===== config.mk =====
export PLATFORM = asap7
export DESIGN_NAME = hummingbird_ctrl_flat
export DESIGN_NICKNAME = d
export VERILOG_FILES = /design/src/rtl/hb2_pkg.sv /design/src/rtl/hummingbird_ctrl_if.sv /design/src/rtl/hb2_word_step.sv /design/src/rtl/hummingbird_ctrl.sv /design/src/flat_wrapper.sv
export SDC_FILE = /design/constraint.sdc
export NUM_CORES = 2
export LEC_CHECK = 0
export ABC_AREA = 1
export ABC_CLOCK_PERIOD_IN_PS = 5670
export BUFFER_PORTS_ARGS = -buffer_cell BUFx2_ASAP7_75t_R
export CAP_MARGIN = 5
export CORE_MARGIN = 1
export CORE_UTILIZATION = 62
export CORNER = TC
export DETAILED_ROUTE_END_ITERATION = 8
export PLACE_DENSITY = 0.79
export SKIP_CTS_REPAIR_TIMING = 1
export SLEW_MARGIN = 20
export SYNTH_ARGS = -nofsm -noshare
export SYNTH_HDL_FRONTEND = slang
export SYNTH_SLANG_ARGS = --single-unit

===== constraint.sdc =====
# times in ps, capacitances in fF
create_clock -name clk -period 5670 [get_ports clk]
set_clock_uncertainty 15 [all_clocks]
set_input_delay 850.5 -clock clk [delete_from_list [all_inputs] [get_ports clk]]
set_output_delay 850.5 -clock clk [all_outputs]
set_load 5 [all_outputs]

===== src/rtl/hb2_pkg.sv =====
// -----------------------------------------------------------------------------
// hb2_pkg
// Shared types and constants for the Hummingbird-2 encryption controller:
// word/counter widths, the FSM state and step-mode encodings, the packed
// types for key, IV, 128-bit block and the R1..R8 register set, the
// IV-round constants, and the IV-to-register-set expansion.
// -----------------------------------------------------------------------------
package hb2_pkg;

    localparam int WORD_W      = 16;   // fixed by the algorithm
    localparam int INIT_ROUNDS = 4;
    localparam int WORDS       = 8;
    localparam int CNT_W       = 3;
    localparam int RND_W       = $clog2(INIT_ROUNDS);

    typedef logic [WORD_W-1:0] word_t;

    // Register set: index 0 is R1, index 7 is R8.
    typedef logic [7:0][WORD_W-1:0] regset_t;

    // Key, IV and block keep the bus bit order: the highest index holds
    // the first word (K1, IV1, word 0).
    typedef logic [7:0][WORD_W-1:0]       key_t;
    typedef logic [3:0][WORD_W-1:0]       iv_t;
    typedef logic [WORDS-1:0][WORD_W-1:0] block_t;

    typedef enum logic [1:0] {
        ST_IDLE,
        ST_INIT,
        ST_ENC,
        ST_DONE
    } state_e;

    typedef enum logic {
        MODE_INIT = 1'b0,
        MODE_ENC  = 1'b1
    } mode_e;

    // Added to R1 at the start of each initialization round.
    localparam word_t IV_CONST [INIT_ROUNDS] = '{16'h0000, 16'h0001, 16'h0002, 16'h0003};

    // R1..R4 = IV1..IV4 and R5..R8 = IV1..IV4.
    function automatic regset_t expand_iv(iv_t iv);
        regset_t r;
        for (int i = 0; i < 4; i++) begin
            r[i]   = iv[3-i];
            r[i+4] = iv[3-i];
        end
        return r;
    endfunction

endpackage


===== src/rtl/hummingbird_ctrl_if.sv =====
// -----------------------------------------------------------------------------
// hummingbird_ctrl_if
// Request/response bundle of the Hummingbird-2 controller.
//   start, chain      : request and chained-continuation flag
//   key, iv, pt       : operands captured on an accepted start
//   busy, done        : in-progress flag and one-cycle completion pulse
//   ct                : ciphertext, valid from done until the next accepted start
//   state_valid       : an initialization has completed since reset
// master = requester, slave = controller.
// -----------------------------------------------------------------------------
interface hummingbird_ctrl_if;

    logic            start;
    logic            chain;
    hb2_pkg::key_t   key;
    hb2_pkg::iv_t    iv;
    hb2_pkg::block_t pt;
    logic            busy;
    logic            done;
    hb2_pkg::block_t ct;
    logic            state_valid;

    modport master (
        output start, chain, key, iv, pt,
        input  busy, done, ct, state_valid
    );

    modport slave (
        input  start, chain, key, iv, pt,
        output busy, done, ct, state_valid
    );

endinterface


===== src/rtl/hb2_word_step.sv =====
// -----------------------------------------------------------------------------
// hb2_word_step
// One combinational Hummingbird-2 step on the shared 16-bit datapath.
//   mode_i   : MODE_INIT (one IV round) or MODE_ENC (one word encryption)
//   round_i  : initialization round index (selects the IV-round constant)
//   data_i   : plaintext word (ENC only)
//   key_i    : 128-bit key
//   r_i      : current R1..R8
//   result_o : ciphertext word (ENC only, 0 in INIT)
//   r_o      : next R1..R8
// All additions wrap modulo 2^16.
// -----------------------------------------------------------------------------
module hb2_word_step
    import hb2_pkg::*;
(
    input  mode_e            mode_i,
    input  logic [RND_W-1:0] round_i,
    input  word_t            data_i,
    input  key_t             key_i,
    input  regset_t          r_i,
    output word_t            result_o,
    output regset_t          r_o
);

    // Four 4-bit S-boxes; entry [i] substitutes nibble i (0 = least significant).
    localparam logic [3:0] SBOX [4][16] = '{
        '{4'h7, 4'hC, 4'hE, 4'h9, 4'h2, 4'h1, 4'h5, 4'hF, 4'hB, 4'h6, 4'hD, 4'h0, 4'h4, 4'h8, 4'hA, 4'h3},
        '{4'h4, 4'hA, 4'h1, 4'h6, 4'h8, 4'hF, 4'h7, 4'hC, 4'h3, 4'h0, 4'hE, 4'hD, 4'h5, 4'h9, 4'hB, 4'h2},
        '{4'h2, 4'hF, 4'hC, 4'h1, 4'h5, 4'h6, 4'hA, 4'hD, 4'hE, 4'h8, 4'h3, 4'h4, 4'h0, 4'hB, 4'h9, 4'h7},
        '{4'hF, 4'h4, 4'h5, 4'h8, 4'h9, 4'h7, 4'h2, 4'h1, 4'hA, 4'h3, 4'h0, 4'hE, 4'h6, 4'hC, 4'hD, 4'hB}
    };

    function automatic word_t rotl(word_t x, int unsigned n);
        return (x << n) | (x >> (WORD_W - n));
    endfunction

    // Nibble substitution followed by the linear mix x ^ (x<<<6) ^ (x<<<10).
    function automatic word_t f16(word_t x);
        word_t s;
        for (int i = 0; i < 4; i++) begin
            s[4*i +: 4] = SBOX[i][x[4*i +: 4]];
        end
        return s ^ rotl(s, 6) ^ rotl(s, 10);
    endfunction

    function automatic word_t wd16(word_t x, word_t a, word_t b, word_t c, word_t d);
        return f16(f16(f16(f16(x ^ a) ^ b) ^ c) ^ d);
    endfunction

    word_t k [8];   // k[0] = K1
    word_t t1, t2, t3, t4;

    always_comb begin
        for (int i = 0; i < 8; i++) begin
            k[i] = key_i[7-i];
        end
    end

    always_comb begin
        // NOTE: every output and temporary gets a default before the mode
        // branches, so no path leaves a value held and no latch is inferred.
        t1       = '0;
        t2       = '0;
        t3       = '0;
        t4       = '0;
        result_o = '0;
        r_o      = r_i;
        if (mode_i == MODE_INIT) begin
            t1 = wd16(r_i[0] + IV_CONST[round_i], k[0], k[1], k[2], k[3]);
            t2 = wd16(r_i[1] + t1, k[4], k[5], k[6], k[7]);
            t3 = wd16(r_i[2] + t2, k[0], k[1], k[2], k[3]);
            t4 = wd16(r_i[3] + t3, k[4], k[5], k[6], k[7]);
            r_o[0] = rotl(r_i[0] + t4, 3);
            r_o[1] = rotl(r_i[1] + t1, 1);
            r_o[2] = rotl(r_i[2] + t2, 8);
            r_o[3] = rotl(r_i[3] + t3, 1);
        end else begin
            t1 = wd16(r_i[0] + data_i, k[0], k[1], k[2], k[3]);
            t2 = wd16(r_i[1] + t1, k[4] ^ r_i[4], k[5] ^ r_i[5], k[6] ^ r_i[6], k[7] ^ r_i[7]);
            t3 = wd16(r_i[2] + t2, k[0] ^ r_i[4], k[1] ^ r_i[5], k[2] ^ r_i[6], k[3] ^ r_i[7]);
            result_o = wd16(r_i[3] + t3, k[4], k[5], k[6], k[7]) + r_i[0];
            r_o[0] = r_i[0] + t3;
            r_o[1] = r_i[1] + t1;
            r_o[2] = r_i[2] + t2;
            r_o[3] = r_i[3] + r_o[0] + t1;
        end
        // R5..R8 absorb the freshly updated R1..R4 in both modes.
        for (int i = 0; i < 4; i++) begin
            r_o[i+4] = r_i[i+4] ^ r_o[i];
        end
    end

endmodule


===== src/rtl/hummingbird_ctrl.sv =====
// -----------------------------------------------------------------------------
// hummingbird_ctrl
// Iterative Hummingbird-2 block controller: four IV rounds then eight word
// encryptions on one shared hb2_word_step instance.
//   clk : rising-edge clock
//   rst : asynchronous active-low reset
//   bus : hummingbird_ctrl_if.slave (start/chain/key/iv/pt in,
//         busy/done/ct/state_valid out)
// A chained request with state_valid set skips initialization and continues
// from the held R1..R8.
// -----------------------------------------------------------------------------
module hummingbird_ctrl
    import hb2_pkg::*;
(
    input  logic              clk,
    input  logic              rst,
    hummingbird_ctrl_if.slave bus
);

    state_e           state_q;
    logic [CNT_W-1:0] cnt_q;
    key_t             key_q;
    iv_t              iv_q;
    block_t           pt_q;
    block_t           ct_q;
    regset_t          r_q;
    logic             busy_q;
    logic             done_q;
    logic             valid_q;

    mode_e            step_mode;
    regset_t          step_r_in;
    word_t            step_data;
    logic [CNT_W-1:0] word_idx;
    regset_t          r_d;
    word_t            word_d;

    always_comb begin
        // Word 0 sits in the top slice of the block.
        word_idx  = CNT_W'(WORDS - 1) - cnt_q;
        step_mode = (state_q == ST_ENC) ? MODE_ENC : MODE_INIT;
        // The first IV round starts from the expanded captured IV.
        step_r_in = (state_q == ST_INIT && cnt_q == '0) ? expand_iv(iv_q) : r_q;
        step_data = pt_q[word_idx];
    end

    hb2_word_step u_step (
        .mode_i   (step_mode),
        .round_i  (cnt_q[RND_W-1:0]),
        .data_i   (step_data),
        .key_i    (key_q),
        .r_i      (step_r_in),
        .result_o (word_d),
        .r_o      (r_d)
    );

    always_ff @(posedge clk or negedge rst) begin
        if (!rst) begin
            // NOTE: the captured operands and R1..R8 are reset along with the
            // control state, so a mid-block reset leaves no residue behind.
            state_q <= ST_IDLE;
            cnt_q   <= '0;
            key_q   <= '0;
            iv_q    <= '0;
            pt_q    <= '0;
            ct_q    <= '0;
            r_q     <= '0;
            busy_q  <= 1'b0;
            done_q  <= 1'b0;
            valid_q <= 1'b0;
        end else begin
            // NOTE: non-blocking assignments throughout, so every register
            // samples pre-edge values regardless of statement order.
            done_q <= 1'b0;
            case (state_q)
                ST_IDLE: begin
                    if (bus.start) begin
                        key_q  <= bus.key;
                        pt_q   <= bus.pt;
                        cnt_q  <= '0;
                        busy_q <= 1'b1;
                        if (bus.chain && valid_q) begin
                            state_q <= ST_ENC;
                        end else begin
                            iv_q    <= bus.iv;
                            state_q <= ST_INIT;
                        end
                    end
                end
                ST_INIT: begin
                    r_q <= r_d;
                    if (cnt_q == CNT_W'(INIT_ROUNDS - 1)) begin
                        valid_q <= 1'b1;
                        cnt_q   <= '0;
                        state_q <= ST_ENC;
                    end else begin
                        cnt_q <= cnt_q + CNT_W'(1);
                    end
                end
                ST_ENC: begin
                    r_q            <= r_d;
                    ct_q[word_idx] <= word_d;
                    cnt_q          <= cnt_q + CNT_W'(1);   // wraps to 0 after word 7
                    if (cnt_q == CNT_W'(WORDS - 1)) begin
                        done_q  <= 1'b1;
                        state_q <= ST_DONE;
                    end
                end
                ST_DONE: begin
                    busy_q  <= 1'b0;
                    state_q <= ST_IDLE;
                end
                default: state_q <= ST_IDLE;
            endcase
        end
    end

    assign bus.busy        = busy_q;
    assign bus.done        = done_q;
    assign bus.ct          = ct_q;
    assign bus.state_valid = valid_q;

endmodule

===== src/flat_wrapper.sv =====
// flat-port wrapper written by rule: the top's interface ports become plain ports
module hummingbird_ctrl_flat import hb2_pkg::*;
  (clk, rst, bus_start, bus_chain, bus_key, bus_iv, bus_pt, bus_busy, bus_done, bus_ct, bus_state_valid);
  hummingbird_ctrl_if bus_i ();
  input  logic clk;
  input  logic rst;
  input wire logic [$bits(bus_i.start)-1:0] bus_start;
  input wire logic [$bits(bus_i.chain)-1:0] bus_chain;
  input wire logic [$bits(bus_i.key)-1:0] bus_key;
  input wire logic [$bits(bus_i.iv)-1:0] bus_iv;
  input wire logic [$bits(bus_i.pt)-1:0] bus_pt;
  output wire logic [$bits(bus_i.busy)-1:0] bus_busy;
  output wire logic [$bits(bus_i.done)-1:0] bus_done;
  output wire logic [$bits(bus_i.ct)-1:0] bus_ct;
  output wire logic [$bits(bus_i.state_valid)-1:0] bus_state_valid;
  assign bus_i.start = bus_start;
  assign bus_i.chain = bus_chain;
  assign bus_i.key = bus_key;
  assign bus_i.iv = bus_iv;
  assign bus_i.pt = bus_pt;
  assign bus_busy = bus_i.busy;
  assign bus_done = bus_i.done;
  assign bus_ct = bus_i.ct;
  assign bus_state_valid = bus_i.state_valid;
  hummingbird_ctrl u_core (.clk(clk), .rst(rst), .bus(bus_i));
endmodule

==> impl_metrics.yaml <==
setup_path:
  slowest_stage: "DFFASRHQNx1"
  slowest_delay_ps: 123
  cpMostUsedCell: "OAI21x1"
  worst-endpoint-required_ps: 5731
  rr_worst_depth: 147
  crit_type: "reg -> reg"
  cp_max_fo: 47
  critPathCaptureType: "register"
  critPathLaunchType: "register"
  arrival_ps: 5013
yosys:
  synth_seq_cells: 584
  mappedNetlistArea_um2: 1730
  synth_area_leaders: "OAI21x1 14%, AOI21x1 13%, DFFASRHQNx1 13%, XOR2x2 13%, NOR2x1 9.2%"
  async_flop_share_pct: 100
  yosysUniqueCellTypes: 57
  yosysTopAreaCell: "OAI21x1"
  synth_cells: 14323
  yosysSeqAreaShare_pct: 12.8
  ys.warnings.count: 1
  synth_top_area_share_pct: 14.2
  avgSynthCellArea_um2: 0.121
  synth_flop_cell: "DFFASRHQNx1"
sta:
  max_slew_margin_pct: 20.5
  fmax_mhz: 202
  slew_viol_final: 0
  finalCritPeriodShare_pct: 87.3
  holdWs_ps: 41.9
  period_minus_slack_ps: 4952
  final.setup.tns_ps: 0
  finalHoldViolCount: 0
  finalSetupViolCount: 0
  worst-slew-pin-transition_ps: 254
  rsz0062_at_grt: "false"
clock_tree:
  clk_latency_ps: 105
  cts_tree: "done"
  clock-root-buffer: "BUFx16f"
  clkTransAtPathRegs_ps: 17
  cts_buffer_depth: 3
  cts.sinks: 584
  cts_max_level: 2
  numCtsBuffers: 37
global_route:
  grt_pass1_vias: 111635
  grt-ovfl-total: 0
  grt_pass1_wl_mm: 68.2
  grt_start_max_net_pins: 156
  track_usage_pct: 18.4
drt:
  via_per_inst: 8.23
  ant_nets: 0
  wire_per_inst_um: 3.01
  vias: 129723
  drtIter0Drc: 2255
  drt-total-wl_mm: 47.5
  drt_first_pass_iters: 6
  drc: 0
place:
  gp_congestion: 0.700
  dp_hpwl_mm: 41.4
  port_buffers: 454
floorplanning:
  core_um2: 2780
  ios: 455
  die_area_um2: 3000
  die_w_um: 54.8
  std_cell_rows: 195
  initial_utilization_pct: 62.2
  die_y_um: 54.8
status:
  status: "finished clean"
final_layout:
  diodes: 0
  fin_nets: 15519
  area_growth_pct: 3.97
  fillers: 15755
  drive_above_1_share_pct: 24.8
flow_run:
  max_cap_violations: 0
worst_hold_path:
  holdCritPathClass: "reg -> reg"
  holdPathStages: 1
## synth_stat cells, drive strengths merged, types with 15 or more instances
master	count
FA	35
XNOR2	299
OR2	18
INV	1585
DFFASRHQN	584
NAND2	2037
AO21	646
XOR2	1437
OAI21	2100
OA21	177
AOI22	73
AND2	144
AOI21	1966
AO32	15
NOR2	2143
AND3	44
BUF	291
NOR3	152
OR3	28
NAND3	461
AOI211	29
## stage by stage
| stage | util (%) | cell area [um2] | worst slack, ps | cells |
|---|---|---|---|---|
| 4_1_cts | 64.7 | 1800 | 818 | 15768 |
| 2_1_floorplan | - | 1750 | 1513 | 14906 |
| 5_1_grt | 64.7 | 1800 | 578 | 15771 |
| 3_3_place_gp | 63.9 | 1780 | 858 | 15705 |
| 6_report | 64.7 | 1800 | 718 | 15771 |
| 3_5_place_dp | 63.9 | 1780 | 839 | 15705 |
## worst paths after layout
kind                                  from          endpoint  slack (ps)
max reg2reg                u_core.cnt_q[0]    u_core.r_q[66]         718
max                        u_core.cnt_q[0]    u_core.r_q[66]         718
min in group asynchronous              rst  u_core.key_q[80]         743
max in group asynchronous              rst   u_core.key_q[6]        4530
min                         u_core.r_q[14]    u_core.r_q[14]          42
min reg2reg                 u_core.r_q[14]    u_core.r_q[14]          42
## cell usage in the layout (no fill, tap or decap), drive strengths merged, types with 3 or more instances in the layout
master / netlist / final
AND2: 144 / 144
AOI21: 1966 / 1966
BUF: 291 / 555
AO21: 646 / 646
AND4: 12 / 12
OR3: 28 / 28
AND3: 44 / 44
MAJ: 13 / 13
NAND3: 461 / 461
OR2: 18 / 18
NAND2: 2037 / 2037
DFFASRHQN: 584 / 584
XNOR2: 299 / 299
TIEHI: 1 / 584
XOR2: 1437 / 1437
AO32: 15 / 15
AO221: 3 / 3
AOI22: 73 / 73
FA: 35 / 35
OAI22: 7 / 7
OAI21: 2100 / 2100
CKINVDC: 0 / 5
OA21: 177 / 177
NOR3: 152 / 152
NOR2: 2143 / 2143
AO22: 9 / 9
OA211: 8 / 8
AOI211: 29 / 29
INV: 1585 / 1594
## registers in the layout, summed over array words and instances (netlist names)
signal	flops
u_core.r_q	128
u_core.iv_q	64
u_core.key_q	128
u_core.bus.state_valid	1
u_core.pt_q	128
u_core.state_q	2
u_core.bus.done	1
u_core.bus.ct	128
u_core.bus.busy	1
u_core.cnt_q	3
## routing by layer
| layer | global-route usage (%) | wire length (um) |
|---|---|---|
| M7 | 0 | 6 |
| M6 | 0.0792 | 52 |
| M5 | 4.74 | 2030 |
| M4 | 6.14 | 6420 |
| M3 | 38.0 | 23400 |
| M2 | 40.9 | 15500 |
## worst max-delay path, delay by kind of cell, from the launching register on
family                   cells  cell delay [ps]
AO/OA/AOI/OAI               48             1274
XOR/XNOR                    26             1132
adder cells (fa/ha/maj)      4              168
buffers and inverters       12              357
flip-flops                   1              123
AND/OR/NAND/NOR             57             1690
## layout make-up
class	count	area [um2]	share of cell area [%]
sequential	584	221	12.3
clock buffer	49	17.8	0.993
timing repair buffer	506	39.2	2.18
tap	587	17.1	0.952
multi-input combinational	11862	1400	77.7
inverter	1585	77.3	4.30
clock inverter	14	2.83	0.157
tie	584	25.5	1.42
## kinds of logic (layout without fill, tap and decap cells)
logic type / count (synthesis) / count (layout) / share of synthesized area, %
AO/OA/AOI/OAI: 5038 / 5038 / 33.0
other: 1 / 584 / 0.00253
AND/OR/NAND/NOR: 5040 / 5040 / 31.0
buffers and inverters: 1876 / 2154 / 6.43
flip-flops: 584 / 584 / 12.8
XOR/XNOR: 1736 / 1736 / 16.2
adder cells (fa/ha/maj): 48 / 48 / 0.518
Power is not shown: default switching activity piles up to over one toggle a cycle in this logic, so the estimate is an artifact.
